<file path="src/rtl/fifo_pkg.sv">
// Shared definitions for the parametrised single-clock FIFO.
// Holds default geometry, the occupancy-width helper and the error codes
// consumed by the downstream error aggregator.
// Optional feature macro: FIFO_STATS_EN (error-statistics counters).
package fifo_pkg;

  localparam int DATA_W_DEF = 12;
  localparam int ADDR_W_DEF = 3;
  localparam int STAT_W_DEF = 8;

  // Error codes reported to the downstream error aggregator
  localparam logic [1:0] ERR_NONE      = 2'd0;
  localparam logic [1:0] ERR_OVERFLOW  = 2'd1;
  localparam logic [1:0] ERR_UNDERFLOW = 2'd2;

  // Occupancy needs one bit more than the pointers to represent 0..DEPTH
  function automatic int cnt_w(input int addr_w);
    return addr_w + 1;
  endfunction

endpackage

</file>
<file path="src/rtl/fifo_param_if.sv">
// Handshake / status bundle between a FIFO client (master) and fifo_param (slave).
// Signals: wr_en, wr_data, rd_en, th_almost_full, th_almost_empty, err_clr (client -> FIFO);
//          rd_data, rd_valid, count, empty, full, almost_full, almost_empty, pause,
//          overflow, underflow, err_sticky (FIFO -> client).
// Optional feature macro: FIFO_STATS_EN adds ovf_cnt / udf_cnt and parameter STAT_W.
interface fifo_param_if
  import fifo_pkg::*;
#(
  parameter int DATA_W = DATA_W_DEF,
  parameter int ADDR_W = ADDR_W_DEF
`ifdef FIFO_STATS_EN
  , parameter int STAT_W = STAT_W_DEF
`endif
);
  localparam int CW = cnt_w(ADDR_W);

  logic              wr_en;
  logic [DATA_W-1:0] wr_data;
  logic              rd_en;
  logic [CW-1:0]     th_almost_full;
  logic [CW-1:0]     th_almost_empty;
  logic              err_clr;
  logic [DATA_W-1:0] rd_data;
  logic              rd_valid;
  logic [CW-1:0]     count;
  logic              empty;
  logic              full;
  logic              almost_full;
  logic              almost_empty;
  logic              pause;
  logic              overflow;
  logic              underflow;
  logic              err_sticky;
`ifdef FIFO_STATS_EN
  logic [STAT_W-1:0] ovf_cnt;
  logic [STAT_W-1:0] udf_cnt;
`endif

  modport master (
    output wr_en, wr_data, rd_en, th_almost_full, th_almost_empty, err_clr,
    input  rd_data, rd_valid, count, empty, full, almost_full, almost_empty,
           pause, overflow, underflow, err_sticky
`ifdef FIFO_STATS_EN
    , input ovf_cnt, udf_cnt
`endif
  );

  modport slave (
    input  wr_en, wr_data, rd_en, th_almost_full, th_almost_empty, err_clr,
    output rd_data, rd_valid, count, empty, full, almost_full, almost_empty,
           pause, overflow, underflow, err_sticky
`ifdef FIFO_STATS_EN
    , output ovf_cnt, udf_cnt
`endif
  );

endinterface

</file>
<file path="src/rtl/fifo_mem.sv">
// Simple dual-port storage array for fifo_param with a registered read port.
// Ports: clk, reset (sync, active-high, clears only the read register),
//        i_wr_en/i_wr_addr/i_wr_data write port, i_rd_en/i_rd_addr read port,
//        o_rd_data registered read data (holds when i_rd_en is low).
module fifo_mem #(
  parameter int DATA_W = 12,
  parameter int ADDR_W = 3
) (
  input  logic              clk,
  input  logic              reset,
  input  logic              i_wr_en,
  input  logic [ADDR_W-1:0] i_wr_addr,
  input  logic [DATA_W-1:0] i_wr_data,
  input  logic              i_rd_en,
  input  logic [ADDR_W-1:0] i_rd_addr,
  output logic [DATA_W-1:0] o_rd_data
);
  localparam int DEPTH = 1 << ADDR_W;

  logic [DATA_W-1:0] r_mem [DEPTH];
  logic [DATA_W-1:0] r_rd_data;

  // Array is deliberately not reset
  always_ff @(posedge clk) begin
    if (i_wr_en) r_mem[i_wr_addr] <= i_wr_data;
  end

  // Read sees the pre-write contents when both ports hit the same slot (full + rd/wr)
  always_ff @(posedge clk) begin
    if (reset)        r_rd_data <= '0;
    else if (i_rd_en) r_rd_data <= r_mem[i_rd_addr];
  end

  assign o_rd_data = r_rd_data;

endmodule

</file>
<file path="src/rtl/fifo_param.sv">
// Parametrised synchronous single-clock FIFO with true full, occupancy count,
// almost-full/almost-empty thresholds, upstream pause, error pulses and sticky error.
// Ports: clk, reset (sync, active-high), bus (fifo_param_if.slave) carrying all
//        handshake, threshold, data and status signals.
// Optional feature macro: FIFO_STATS_EN adds saturating ovf_cnt/udf_cnt counters.
module fifo_param
  import fifo_pkg::*;
#(
  parameter int DATA_W = DATA_W_DEF,
  parameter int ADDR_W = ADDR_W_DEF
`ifdef FIFO_STATS_EN
  , parameter int STAT_W = STAT_W_DEF
`endif
) (
  input logic        clk,
  input logic        reset,
  fifo_param_if.slave bus
);
  localparam int            CW      = cnt_w(ADDR_W);
  localparam int            DEPTH   = 1 << ADDR_W;
  localparam logic [CW-1:0] C_DEPTH = CW'(DEPTH);

  logic [ADDR_W-1:0] r_wr_ptr;
  logic [ADDR_W-1:0] r_rd_ptr;
  logic [CW-1:0]     r_count;
  logic              r_rd_valid;
  logic              r_overflow;
  logic              r_underflow;
  logic              r_err_sticky;

  logic              w_full;
  logic              w_empty;
  logic              w_almost_full;
  logic              w_wr_acc;
  logic              w_rd_acc;
  logic              w_ovf_next;
  logic              w_udf_next;
  logic [DATA_W-1:0] w_rd_data;

  assign w_full        = (r_count == C_DEPTH);
  assign w_empty       = (r_count == '0);
  assign w_almost_full = (r_count >= bus.th_almost_full);

  // At full a simultaneous read frees the slot, so the write is still accepted
  assign w_wr_acc   = ~reset & bus.wr_en & (~w_full | bus.rd_en);
  assign w_rd_acc   = ~reset & bus.rd_en & ~w_empty;
  assign w_ovf_next = bus.wr_en & w_full & ~bus.rd_en;
  assign w_udf_next = bus.rd_en & w_empty;

  fifo_mem #(
    .DATA_W (DATA_W),
    .ADDR_W (ADDR_W)
  ) u_mem (
    .clk       (clk),
    .reset     (reset),
    .i_wr_en   (w_wr_acc),
    .i_wr_addr (r_wr_ptr),
    .i_wr_data (bus.wr_data),
    .i_rd_en   (w_rd_acc),
    .i_rd_addr (r_rd_ptr),
    .o_rd_data (w_rd_data)
  );

  always_ff @(posedge clk) begin
    if (reset) begin
      r_wr_ptr     <= '0;
      r_rd_ptr     <= '0;
      r_count      <= '0;
      r_rd_valid   <= 1'b0;
      r_overflow   <= 1'b0;
      r_underflow  <= 1'b0;
      r_err_sticky <= 1'b0;
    end else begin
      if (w_wr_acc) r_wr_ptr <= r_wr_ptr + ADDR_W'(1);
      if (w_rd_acc) r_rd_ptr <= r_rd_ptr + ADDR_W'(1);
      case ({w_wr_acc, w_rd_acc})
        2'b10:   r_count <= r_count + CW'(1);
        2'b01:   r_count <= r_count - CW'(1);
        default: r_count <= r_count;
      endcase
      r_rd_valid  <= w_rd_acc;
      r_overflow  <= w_ovf_next;
      r_underflow <= w_udf_next;
      // A new error outranks a clear in the same cycle
      if (w_ovf_next | w_udf_next) r_err_sticky <= 1'b1;
      else if (bus.err_clr)        r_err_sticky <= 1'b0;
    end
  end

`ifdef FIFO_STATS_EN
  localparam logic [STAT_W-1:0] C_SAT = '1;

  logic [STAT_W-1:0] r_ovf_cnt;
  logic [STAT_W-1:0] r_udf_cnt;

  // An event in the clear cycle counts (or holds at saturation) instead of clearing
  always_ff @(posedge clk) begin
    if (reset) begin
      r_ovf_cnt <= '0;
      r_udf_cnt <= '0;
    end else begin
      if (w_ovf_next) begin
        if (r_ovf_cnt != C_SAT) r_ovf_cnt <= r_ovf_cnt + STAT_W'(1);
      end else if (bus.err_clr) begin
        r_ovf_cnt <= '0;
      end
      if (w_udf_next) begin
        if (r_udf_cnt != C_SAT) r_udf_cnt <= r_udf_cnt + STAT_W'(1);
      end else if (bus.err_clr) begin
        r_udf_cnt <= '0;
      end
    end
  end

  assign bus.ovf_cnt = r_ovf_cnt;
  assign bus.udf_cnt = r_udf_cnt;
`endif

  assign bus.rd_data      = w_rd_data;
  assign bus.rd_valid     = r_rd_valid;
  assign bus.count        = r_count;
  assign bus.empty        = w_empty;
  assign bus.full         = w_full;
  assign bus.almost_full  = w_almost_full;
  assign bus.almost_empty = (r_count <= bus.th_almost_empty);
  assign bus.pause        = w_almost_full | w_full;
  assign bus.overflow     = r_overflow;
  assign bus.underflow    = r_underflow;
  assign bus.err_sticky   = r_err_sticky;

endmodule
</file>
<file path="src/flat_wrapper.sv">
// flat-port wrapper written by rule: the top's interface ports become plain ports
module fifo_param_flat import fifo_pkg::*;
#(
  parameter int DATA_W = DATA_W_DEF,
  parameter int ADDR_W = ADDR_W_DEF

)
  (clk, reset, bus_wr_en, bus_wr_data, bus_rd_en, bus_th_almost_full, bus_th_almost_empty, bus_err_clr, bus_rd_data, bus_rd_valid, bus_count, bus_empty, bus_full, bus_almost_full, bus_almost_empty, bus_pause, bus_overflow, bus_underflow, bus_err_sticky);
  fifo_param_if #(.DATA_W(DATA_W), .ADDR_W(ADDR_W)) bus_i ();
  input logic clk;
  input logic reset;
  input wire logic [$bits(bus_i.wr_en)-1:0] bus_wr_en;
  input wire logic [$bits(bus_i.wr_data)-1:0] bus_wr_data;
  input wire logic [$bits(bus_i.rd_en)-1:0] bus_rd_en;
  input wire logic [$bits(bus_i.th_almost_full)-1:0] bus_th_almost_full;
  input wire logic [$bits(bus_i.th_almost_empty)-1:0] bus_th_almost_empty;
  input wire logic [$bits(bus_i.err_clr)-1:0] bus_err_clr;
  output wire logic [$bits(bus_i.rd_data)-1:0] bus_rd_data;
  output wire logic [$bits(bus_i.rd_valid)-1:0] bus_rd_valid;
  output wire logic [$bits(bus_i.count)-1:0] bus_count;
  output wire logic [$bits(bus_i.empty)-1:0] bus_empty;
  output wire logic [$bits(bus_i.full)-1:0] bus_full;
  output wire logic [$bits(bus_i.almost_full)-1:0] bus_almost_full;
  output wire logic [$bits(bus_i.almost_empty)-1:0] bus_almost_empty;
  output wire logic [$bits(bus_i.pause)-1:0] bus_pause;
  output wire logic [$bits(bus_i.overflow)-1:0] bus_overflow;
  output wire logic [$bits(bus_i.underflow)-1:0] bus_underflow;
  output wire logic [$bits(bus_i.err_sticky)-1:0] bus_err_sticky;
  assign bus_i.wr_en = bus_wr_en;
  assign bus_i.wr_data = bus_wr_data;
  assign bus_i.rd_en = bus_rd_en;
  assign bus_i.th_almost_full = bus_th_almost_full;
  assign bus_i.th_almost_empty = bus_th_almost_empty;
  assign bus_i.err_clr = bus_err_clr;
  assign bus_rd_data = bus_i.rd_data;
  assign bus_rd_valid = bus_i.rd_valid;
  assign bus_count = bus_i.count;
  assign bus_empty = bus_i.empty;
  assign bus_full = bus_i.full;
  assign bus_almost_full = bus_i.almost_full;
  assign bus_almost_empty = bus_i.almost_empty;
  assign bus_pause = bus_i.pause;
  assign bus_overflow = bus_i.overflow;
  assign bus_underflow = bus_i.underflow;
  assign bus_err_sticky = bus_i.err_sticky;
  fifo_param #(.DATA_W(DATA_W), .ADDR_W(ADDR_W)) u_core (.clk(clk), .reset(reset), .bus(bus_i));
endmodule
</file>
<file path="config.mk">
export PLATFORM = asap7
export DESIGN_NAME = fifo_param_flat
export DESIGN_NICKNAME = d
export VERILOG_FILES = /design/src/rtl/fifo_pkg.sv /design/src/rtl/fifo_param_if.sv /design/src/rtl/fifo_mem.sv /design/src/rtl/fifo_param.sv /design/src/flat_wrapper.sv
export SDC_FILE = /design/constraint.sdc
export NUM_CORES = 1
export LEC_CHECK = 0
export BUFFER_PORTS_ARGS = -buffer_cell BUFx4_ASAP7_75t_R
export CAP_MARGIN = 20
export CORE_ASPECT_RATIO = 0.7
export CORE_MARGIN = 1
export CORE_UTILIZATION = 62
export CORNER = BC
export DETAILED_ROUTE_END_ITERATION = 16
export PLACE_DENSITY_LB_ADDON = 0.15
export RECOVER_POWER = 25
export SYNTH_ARGS = -nofsm -noshare
export SYNTH_HDL_FRONTEND = slang
export SYNTH_SLANG_ARGS = --single-unit
export TNS_END_PERCENT = 50
</file>
<file path="constraint.sdc">
# times in ps, capacitances in fF
create_clock -name clk -period 430 [get_ports clk]
set_input_delay 21.5 -clock clk [delete_from_list [all_inputs] [get_ports clk]]
set_output_delay 21.5 -clock clk [all_outputs]
set_load 1 [all_outputs]
</file>
### Word level (Yosys, flattened, before mapping)

Memory sizes are Yosys's and may differ from the RTL's. A register that Yosys moved wholly into a read port is not among the register bits.
Index checks and enable logic that the tools add are counted.

| word-level totals | value |
|---|---|
| memory bits (read-only) | 0 |
| input port bits | 25 |
| word-level logic and storage cells | 39 |
| memories | 1 |
| memory bits (writable) | 96 |
| bits in registers | 14 |
| latch bits | 0 |
| output and inout port bits | 25 |

| operators by class | value |
|---|---|
| bitwise gates (word level) | 14 |
| reduce and logical (&&, ||, !) cells | 3 |
| equal/unequal tests | 3 |
| mux-type cells | 5 |
| shift-type cells | 0 |
| add/subtract/negate cells | 4 |
| $mul | 0 |
| order comparisons | 2 |
| divide/modulo/power cells | 0 |

Memory list:

| name | depth | bits a word | rd ports | clocked after memory_dff | write ports | RTL line | text |
|---|---|---|---|---|---|---|---|
| u_core.u_mem.r_mem | 8 | 12 | 1 | 1 | 1 | fifo_mem.sv:20 | `logic [DATA_W-1:0] r_mem [DEPTH];` |

Operator list:

| operator | number |
|---|---|
| case mux 4 bit (2 select lines) | 1 |
| AND 1 bit | 7 |
| adder 3 x 1 -> 3 bit, second input constant | 2 |
| adder 4 x 1 -> 4 bit, second input constant | 1 |
| equality test 4 bit, second input constant | 1 |
| greater-or-equal comparator 4 bit | 1 |
| less-or-equal comparator 4 bit | 1 |
| zero test 4 bit | 1 |
| 2-to-1 mux 1 bit | 4 |
| inverter 1 bit | 4 |
| nonzero test 2 bit | 2 |
| subtractor 4 x 1 -> 4 bit, second input constant | 1 |
| OR 1 bit | 3 |
| equality test 2 x 1 -> 1 bit, second input constant | 1 |
| equality test 2 bit, second input constant | 1 |

### Depth between registers and ports, before layout

Gate-level depths: netlist (run 1).

| logic depth | value |
|---|---|
| depth in word-level cells | 6 |
| mapped depth | 11 |
| depth with buffers taken out | 8 |

### Cells and area by module

Synthesis (run 1) repeated with hierarchy kept, for this count alone.

| second synthesis, totals | value |
|---|---|
| cells, all modules | 678 |
| area total of the unflattened synthesis | 85.832 µm² |

By module, submodules not included:

| module | area each (µm²) | seq. area each (µm²) | times used | cells an instance |
|---|---|---|---|---|
| fifo_mem | 71.704 | 31.493 | 1 | 563 |
| fifo_param | 14.128 | 4.082 | 1 | 115 |

### Worst setup path before layout (run 1)

OpenSTA, ideal clock, no wires.

| timing path | value |
|---|---|
| path kind | register -> register |
| start point | register u_core.r_count[2] (netlist: u_core.bus.count[2]) |
| end point | register u_core.r_count[2] (netlist: u_core.bus.count[2]) |
| path buffers | 3 |
| arrival | 237.7 ps |
| required time | 423.0 ps |
| period minus slack after synthesis | 244.7 ps |
| stages on the path, launching flop included | 12 |
| slack | 185.3 ps |
| path through | DFFHQNx1 BUFx12f AND4x2 BUFx6f OR4x1 BUFx6f INVx1 FAx1 INVx1 OR5x1 AND5x1 AO21x2 |

RTL lines:

| element | RTL line | text |
|---|---|---|
| from (decl) | fifo_param.sv:25 | `logic [CW-1:0] r_count;` |
| from (signal assigned) | fifo_param.sv:77 | `2'b10: r_count <= r_count + CW'(1);` |
| from (signal assigned) | fifo_param.sv:78 | `2'b01: r_count <= r_count - CW'(1);` |
| from (signal assigned) | fifo_param.sv:79 | `default: r_count <= r_count;` |
| zero test 4 bit * | fifo_param.sv:41 | `assign w_empty = (r_count == '0);` |
| via bus_empty | flat_wrapper.sv:21 | `output wire logic [$bits(bus_i.empty)-1:0] bus_empty;` |
| inverter 1 bit * | fifo_param.sv:46 | `assign w_rd_acc = ~reset & bus.rd_en & ~w_empty;` |
| AND 1 bit * | fifo_param.sv:46 |  |
| equality test 2 x 1 -> 1 bit / equality test 2 bit (equally long branches) | fifo_param.sv:76 | `case ({w_wr_acc, w_rd_acc})` |
| case mux 4 bit (2 select lines) / nonzero test 2 bit (equally long branches) | - |  |

Mark *: on every way through the listed nets, which the timed path passes. The rest lies on a longest branch.
A chain may end at the register's enable or synchronous reset.

==> summary.md, run 1 <==
| Metric | Value |
|---|---|
| I/O Pins | `50` |
| Routed WL per cell | `2.11 um` |
| WP data required | `489 ps` |
| DR WL M3 | `831 um` |
| GR Util All Layers | `11.7%` |
| Synth cell types | `38` |
| Critical path class | `flop to flop` |
| Cts repair resizes | `0` |
| TritonCTS buffer count | `17` |
| Clock period minus worst slack | `325 ps` |
| DRC viols | `0` |
| Total routed wirelength | `1790 um` |
| Setup tns final | `0 ps` |
| Die height | `12.0 um` |
| Number of global-route vias before repair | `5,923` |
| Slew headroom | `9.06%` |
| Min-Delay Path Class | `primary input to flop` |
| R2R depth | `5` |
| Initial drt markers | `182` |
| Post-synthesis xor/xnor area fraction | `0.365%` |
| Maximum number of pins on one net before global-route repair | `47` |
| Final GP Congestion | `0.560` |
| Vias per cell | `7.64` |
| Simple logic cell fraction of the synthesized area | `21.9%` |
| Ant diodes | `0` |
| Worst-margin pin slew | `291 ps` |
| Adder-Cell Fraction of Synth Area | `0.829%` |
| WL M2 | `706 um` |
| Total number of yosys warnings | `1` |
| Grt total ovfl | `0` |
| F_max | `3080 MHz` |
| Htree depth | `4` |
| Wire length on M4 | `198 um` |
| Max Transition Viols Final | `0` |
| Site Rows | `36` |
| CTS clk-pin slew, worst paths | `13 ps` |
| CP max FO | `46` |
| Initial Util | `63.7%` |
| Post-route ant nets | `0` |
| LEAKAGE | `0.0642 uW` |
| Crit path cell chain | `BUFx2 -> NAND2x1 -> OA211x2 -> OR3x1 -> AO33x2` |
| Compound-cell area share of the yosys netlist | `23.3%` |
| Number of buffers added on ports | `49` |
| Power Density | `15,000 nW/um^2` |
| Root Driver | `BUFx4` |
| NumNets Final | `787` |
| RSZ-0062 raised after global routing | `no` |
| Main combinational cell family by area after synthesis | `compound AO/OA/AOI/OAI gates` |
| HPWL Detailed | `1160 um` |
| Mean Syn Cell Area | `0.123 sq um` |
| Core area | `138 sq um` |
| CP Data Arrival Time | `383 ps` |
| Final period utilization | `75.5%` |
| Flops & latches, synth | `122` |
| Vias | `6,466` |
| Setup-violating endpoint count in the final report | `0` |
| Critical Path Source Type | `flop` |
| Hold path cells | `4` |
| CTS tree | `done` |
| Synthesized instance count | `716` |
| Layout area overhead | `11.0%` |
| Die area | `194 sq um` |
| Die width | `16.2 um` |
| Synth Cell Area | `87.9 sq um` |
| Max cap viols | `0` |
| Latest clock arrival within the worst-skew pair | `63 ps` |
| Clk_skew | `4.38 ps` |
| Syn nets | `742` |
| # fillers | `718` |
| Status | `complete, no violations` |
| Clock Path Buffers | `2` |
| Largest stage delay, worst path | `151 ps` |
| Final Hold Viols | `0` |
| Sequential area share after synthesis | `40.5%` |
| Critical path endpoint category | `flop` |
| Clk sinks | `122` |
| Slowest CP cell | `DFFHQNx1` |
| Max VDD drop | `4.36 mV` |
| Share of layout cells above drive strength 1 | `32.3%` |
| Global-route wire length before repair | `2880 um` |
| Fin util | `70.7%` |
| Pre-antenna DRT Iters | `4` |
[area by class of cell]
type,instances,area [sq um],share of cell area [%]
clock buffer,22,4.94,5.07
clock inverter,10,0.889,0.912
inverter,128,5.64,5.78
multi-input combinational,406,40.4,41.4
sequential,122,35.6,36.5
tap,72,2.10,2.15
timing repair buffer,86,7.98,8.18
[critical path, delay by kind of cell, from the launching register on]
family | cells | cell delay, ps
simple gates | 2 | 31
flops | 1 | 151
compound gates | 2 | 58
buf+inv | 1 | 62
[worst paths after layout]
check,to,from,slack (ps)
setup / recovery,u_core.u_mem.o_rd_data[1],u_core.r_rd_ptr[0],105
hold / removal,u_core.u_mem.r_mem[1][3],bus_wr_data[3],4
setup reg to reg,u_core.u_mem.o_rd_data[1],u_core.r_rd_ptr[0],105
hold reg to reg,u_core.u_mem.r_mem[1][10],u_core.u_mem.r_mem[1][10],45
[routing by layer]
layer / up-vias / GRT usage [%] / share of wire, %
M5: 0 / 3.39 / 2.7
M1: 2507 / - / -
M6: 0 / 0 / 0
M2: 3471 / 28.1 / 40
M4: 48 / 3.38 / 11
M3: 440 / 22.5 / 47
M7: - / 0 / 0
[report_power, final]
group / internal (uW) / switching, uW
Combinational: 174 / 143
Sequential: 550 / 50.2
Clock: 342 / 201
Total: 1070 / 394
[cells by family (layout without fill, tap and decap cells)]
kind of cell	count (synthesis)	count (layout)
AND/OR/NAND/NOR	208	208
AO/OA/AOI/OAI	191	191
XOR/XNOR	2	2
buffers and inverters	188	246
adder cells (fa/ha/maj)	5	5
flip-flops	122	122
[Yosys cell counts]
master,number,area (sq um)
INVx1,124,5.42
DFFHQNx1,122,35.6
AND3x1,63,5.51
AO21x1,58,5.07
NAND2x1,54,4.72
OR3x1,51,4.46
OA211x2,50,5.83
OA21x2,27,2.76
BUFx2,26,1.90
AO21x2,23,2.35
BUFx3,18,1.57
AOI21x1,13,1.52
AO33x2,12,1.75
BUFx6f,9,1.31
AND4x1,6,0.612
NOR2x1,6,0.525
AND2x2,5,0.437
OR5x1,5,0.583
BUFx4f,4,0.467
INVx2,4,0.233
MAJx2,4,0.525
NAND2x2,4,0.583
OR4x1,4,0.408
AOI211x1,3,0.525
OR2x2,3,0.262
AO22x1,2,0.262
BUFx12f,2,0.525
NAND3x1,2,0.321
OAI21x1,2,0.233
XNOR2x2,2,0.321
AND3x4,1,0.204
AND4x2,1,0.117
AND5x1,1,0.117
AO221x1,1,0.146
BUFx5,1,0.117
FAx1,1,0.204
NAND3x2,1,0.292
OR4x2,1,0.117
[cells in the final DEF, fill, tap and decap left out, types with 2 or more instances in the layout]
master / count
BUFx2: 32
OR2x2: 3
AO21x2: 22
AOI21x1: 13
BUFx10: 16
AO33x2: 12
BUFx12: 4
XNOR2x2: 2
AND2x2: 5
NAND3x1: 3
MAJx2: 4
NAND2x1: 55
AND4x1: 7
INVx2: 3
BUFx4: 50
OR5x1: 5
AO21x1: 59
BUFx24: 2
NOR2x1: 6
INVx1: 125
AND3x1: 64
INVx5: 4
AO22x1: 2
OR3x1: 51
OA211x2: 50
INVx3: 5
BUFx3: 3
OAI21x1: 2
OA21x2: 27
NAND2x2: 3
AOI211x1: 3
DFFHQNx1: 122
OR4x1: 4
[metrics by stage]
step / instances / power (uW) / setup WS, ps / hold slack, ps / area [sq um]
6_report: 846 / 1460 / 105 / 3.64 / 97.6
5_1_grt: 846 / 1490 / 103 / 2.26 / 97.6
4_1_cts: 846 / 1460 / 165 / 2.85 / 97.9
3_5_place_dp: 783 / 921 / 159 / 44.7 / 89.8
3_3_place_gp: 782 / 916 / 164 / 44.7 / 89.6
2_1_floorplan: 716 / 880 / 185 / 22.8 / 87.9
[sequential cells by signal, summed over array words and instances (netlist names)]
register	count
u_core.u_mem.r_mem	96
u_core.u_mem.o_rd_data	12
u_core.bus.count	4
u_core.r_rd_ptr	3
u_core.r_wr_ptr	3
u_core.bus.err_sticky	1
u_core.bus.overflow	1
u_core.bus.rd_valid	1
u_core.bus.underflow	1
[what timing repair did]
action | 4_1_cts | 5_1_grt
endpoints found under the setup margin | 0 | 0
hold endpoints to repair | 98 | 0
hold buffers | 31 | 0
setup buffers | 0 | 0
Power figures use the tool's default switching activity.
==> run 2, diff against run 1 <==
- ABC_AREA: unset -> 1
- CORE_UTILIZATION: 62 -> 61
- clock period: 430 -> 306 ps (I/O delays scaled with it)
==> summary.md, run 2 <==
| Metric | Value |
|---|---|
| Status | `complete, no violations (unchanged)` |
| Max cap viols | `0 (unchanged)` |
| Most flops, register | `u_core.u_mem.r_mem (unchanged)` |
| Total number of yosys warnings | `1 (unchanged)` |
| I/O Pins | `50 (unchanged)` |
| Final GP Congestion | `0.537 (was 0.560)` |
| Most frequent cells in the layout | `NAND2x1 (122), DFFHQNx1 (121), OA21x2 (77), INVx1 (76), NOR2x1 (59) (was INVx1 (125), DFFHQNx1 (122), AND3x1 (64), AO21x1 (59), NAND2x1 (55))` |
| Share of the synthesized area in the top cell type | `39.8% (was 40.5%)` |
| Synthesized instance count | `700 (was 716)` |
| # fillers | `760 (was 718)` |
| F_max | `3640 MHz (was 3080 MHz)` |
| Hold path cells | `5 (was 4)` |
| Ant diodes | `0 (unchanged)` |
| Clk sinks | `122 (unchanged)` |
| Largest stage delay, worst path | `68 ps (was 151 ps)` |
| Latest clock arrival within the worst-skew pair | `62 ps (was 63 ps)` |
| GR Util All Layers | `10.8% (was 11.7%)` |
| Die width | `16.5 um (was 16.2 um)` |
| Setup tns final | `0 ps (unchanged)` |
| CTS clk-pin slew, worst paths | `10 ps (was 13 ps)` |
| HPWL Detailed | `1110 um (was 1160 um)` |
| Flops & latches, synth | `122 (unchanged)` |
| Grt total ovfl | `0 (unchanged)` |
| Power Density | `17,100 nW/um^2 (was 15,000 nW/um^2)` |
| Cell taking the most area after synthesis | `DFFHQNx1 (unchanged)` |
| Pre-antenna DRT Iters | `2 (was 4)` |
| Post-route insts no fill | `848 (was 846)` |
| Cell area after layout | `99.2 sq um (was 97.6 sq um)` |
| Min-Delay Path Class | `primary input to flop (unchanged)` |
| Routed WL per cell | `1.99 um (was 2.11 um)` |
| Crit path cell chain | `INVx1 -> NOR2x2 -> NAND2x1 -> OAI21x1 -> NOR2x2 -> NAND2x1 -> OA21x2 (was BUFx2 -> NAND2x1 -> OA211x2 -> OR3x1 -> AO33x2)` |
| Final Hold Viols | `0 (unchanged)` |
| Placed Instances | `786 (was 783)` |
| Setup WS pre-CTS | `54.5 ps (was 159 ps)` |
| Mean Syn Cell Area | `0.128 sq um (was 0.123 sq um)` |
| Crit path from | `u_core.bus.count[0] (was u_core.r_rd_ptr[0])` |
| CTS tree | `done (unchanged)` |
| Sequential area share after synthesis | `39.8% (was 40.5%)` |
| Clock Path Buffers | `2 (unchanged)` |
| Delay-heaviest family, CP | `simple AND/OR/NAND/NOR gates (was flip-flops)` |
| Initial drt markers | `58 (was 182)` |
| Clock period minus worst slack | `274 ps (was 325 ps)` |
| Synth cell types | `33 (was 38)` |
| Number of buffers added on ports | `49 (unchanged)` |
| Top post-synthesis cells by count | `DFFHQNx1 (122), NAND2x1 (119), OA21x2 (77), INVx1 (75), NOR2x1 (58) (was INVx1 (124), DFFHQNx1 (122), AND3x1 (63), AO21x1 (58), NAND2x1 (54))` |
| Most used DFF post-synth | `DFFHQNx1 (unchanged)` |
| Worst setup margin | `31.6 ps (was 105 ps)` |
| Syn nets | `726 (was 742)` |
| Global-route wire length before repair | `2720 um (was 2880 um)` |
| Register Area | `35.6 sq um (about the same)` |
| Share of layout cells above drive strength 1 | `31.0% (was 32.3%)` |
| Setup-violating endpoint count in the final report | `0 (unchanged)` |
| Die height | `12.1 um (was 12.0 um)` |
| Top-count cell post-synth | `DFFHQNx1 (was INVx1)` |
| Layout area overhead | `11.0% (about the same)` |
| Worst-margin pin slew | `167 ps (was 291 ps)` |
| WP data required | `358 ps (was 489 ps)` |
| Max Transition Viols Final | `0 (unchanged)` |
| Number of global-route vias before repair | `5,463 (was 5,923)` |
| Htree depth | `4 (unchanged)` |
| Slowest CP cell | `NAND2x1 (was DFFHQNx1)` |
| Crit path buf inv count | `1 (unchanged)` |
| Slew headroom | `47.7% (was 9.06%)` |
| TritonCTS buffer count | `17 (unchanged)` |
| Critical Path Source Type | `flop (unchanged)` |
| Max VDD drop | `4.74 mV (was 4.36 mV)` |
| R2R depth | `7 (was 5)` |
| Core area | `144 sq um (was 138 sq um)` |
| NumNets Final | `788 (was 787)` |
| CP max FO | `24 (was 46)` |
| Root Driver | `BUFx4 (unchanged)` |
| Commonest non-fill, non-tap cell in the layout | `NAND2x1 (was INVx1)` |
| RSZ-0062 raised after global routing | `no (unchanged)` |
| CP Data Arrival Time | `326 ps (was 383 ps)` |
| Synth Cell Area | `89.4 sq um (was 87.9 sq um)` |
| Startpoint of the worst hold path | `bus_wr_data[0] (was bus_wr_data[3])` |
| Post-route ant nets | `0 (unchanged)` |
| LEAKAGE | `0.0656 uW (was 0.0642 uW)` |
| DRC viols | `0 (unchanged)` |
| Maximum number of pins on one net before global-route repair | `54 (was 47)` |
| Vias per cell | `7.12 (was 7.64)` |
| Vias | `6,034 (was 6,466)` |
| Total routed wirelength | `1690 um (was 1790 um)` |
| Max reg flops | `96 (unchanged)` |
| Dominant cells by area after synthesis | `DFFHQNx1 (40%), NAND2x1 (12%), OA21x2 (8.8%) (was DFFHQNx1 (40%), OA211x2 (6.6%), AND3x1 (6.3%))` |
| Multi-input gate area | `45.1 sq um (was 40.4 sq um)` |
| Placed cell areas | `92.5 sq um (was 89.8 sq um)` |
| Final period utilization | `89.7% (was 75.5%)` |
| Die area | `200 sq um (was 194 sq um)` |
| Site Rows | `37 (was 36)` |
| Critical path endpoint category | `flop (unchanged)` |
| Critical path class | `flop to flop (unchanged)` |
| Levels on crit path | `7 (was 5)` |
| Async SR Flop Fraction | `0% (unchanged)` |
| Clk_skew | `4.10 ps (was 4.38 ps)` |
| Initial Util | `62.0% (was 63.7%)` |
| Reg2reg start | `u_core.bus.count[0] (was u_core.r_rd_ptr[0])` |
run 2: path summary, 6_finish.rpt:
path	end	slack, ps
worst max-delay path	u_core.u_mem.r_mem[4][8]	32
worst min-delay path	u_core.u_mem.r_mem[3][0]	3
worst max register to register	u_core.u_mem.r_mem[4][8]	32
worst min register to register	u_core.u_mem.r_mem[1][1]	45
run 2: metal layers:
layer / vias to the layer above / wire, um / GRT usage (%) / share of wire (%)
M2: 3274 / 741 / 29.6 / 44
M3: 342 / 692 / 17.6 / 41
M7: - / 0 / 0 / 0
M5: 0 / 43 / 3.02 / 2.6
M6: 0 / 0 / 0 / 0
M4: 54 / 208 / 3.68 / 12
M1: 2364 / - / - / -
run 2: stage by stage:
| step | util, % | total power, uW | hold slack [ps] |
|---|---|---|---|
| final | 68.9 | 1700 | 2.98 |
| after global routing | 68.9 | 1740 | 1.30 |
| after CTS | 69.1 | 1700 | 0.0364 |
| after detailed placement | 64.2 | 1070 | 42.8 |
| after global placement | 64.2 | 1070 | 42.8 |
| after floorplan | - | 1020 | 20.9 |
run 2: timing repair:
item | in CTS | in global routing
setup buffers | 0 | 0
gates resized for setup | 0 | 0
hold buffers | 31 | 0
endpoints found under the hold margin | 115 | 0
run 2: kinds of logic after synthesis:
| logic type | after synthesis | synth area share (%) |
|---|---|---|
| DFF | 122 | 39.8 |
| xor gates and xnor gates | 2 | 0.359 |
| AOI/OAI and AO/OA | 242 | 28.6 |
| buffers and inverters | 124 | 9.43 |
| and+or+nand+nor | 208 | 21.4 |
| adders and majority gates | 2 | 0.375 |
run 2: cell type report:
type | count | area share [%]
clock inverter | 6 | 0.441
timing repair buffer | 85 | 7.81
multi-input combinational | 454 | 45.5
sequential | 122 | 35.9
tap | 74 | 2.18
clock buffer | 25 | 4.32
inverter | 82 | 3.88
run 2: power by group:
group	leakage (uW)	switching (uW)	internal (uW)
combinational	0.0438	159	165
clock	0.00421	248	383
sequential	0.0177	40.7	702
total	0.0656	448	1250
run 2: worst reg2reg max path: stages (launching register included):
cell      delay (ps)
DFFHQNx1          57
INVx1             35
NOR2x2            15
NAND2x1            9
OAI21x1           17
NOR2x2            18
NAND2x1           69
OA21x2            47
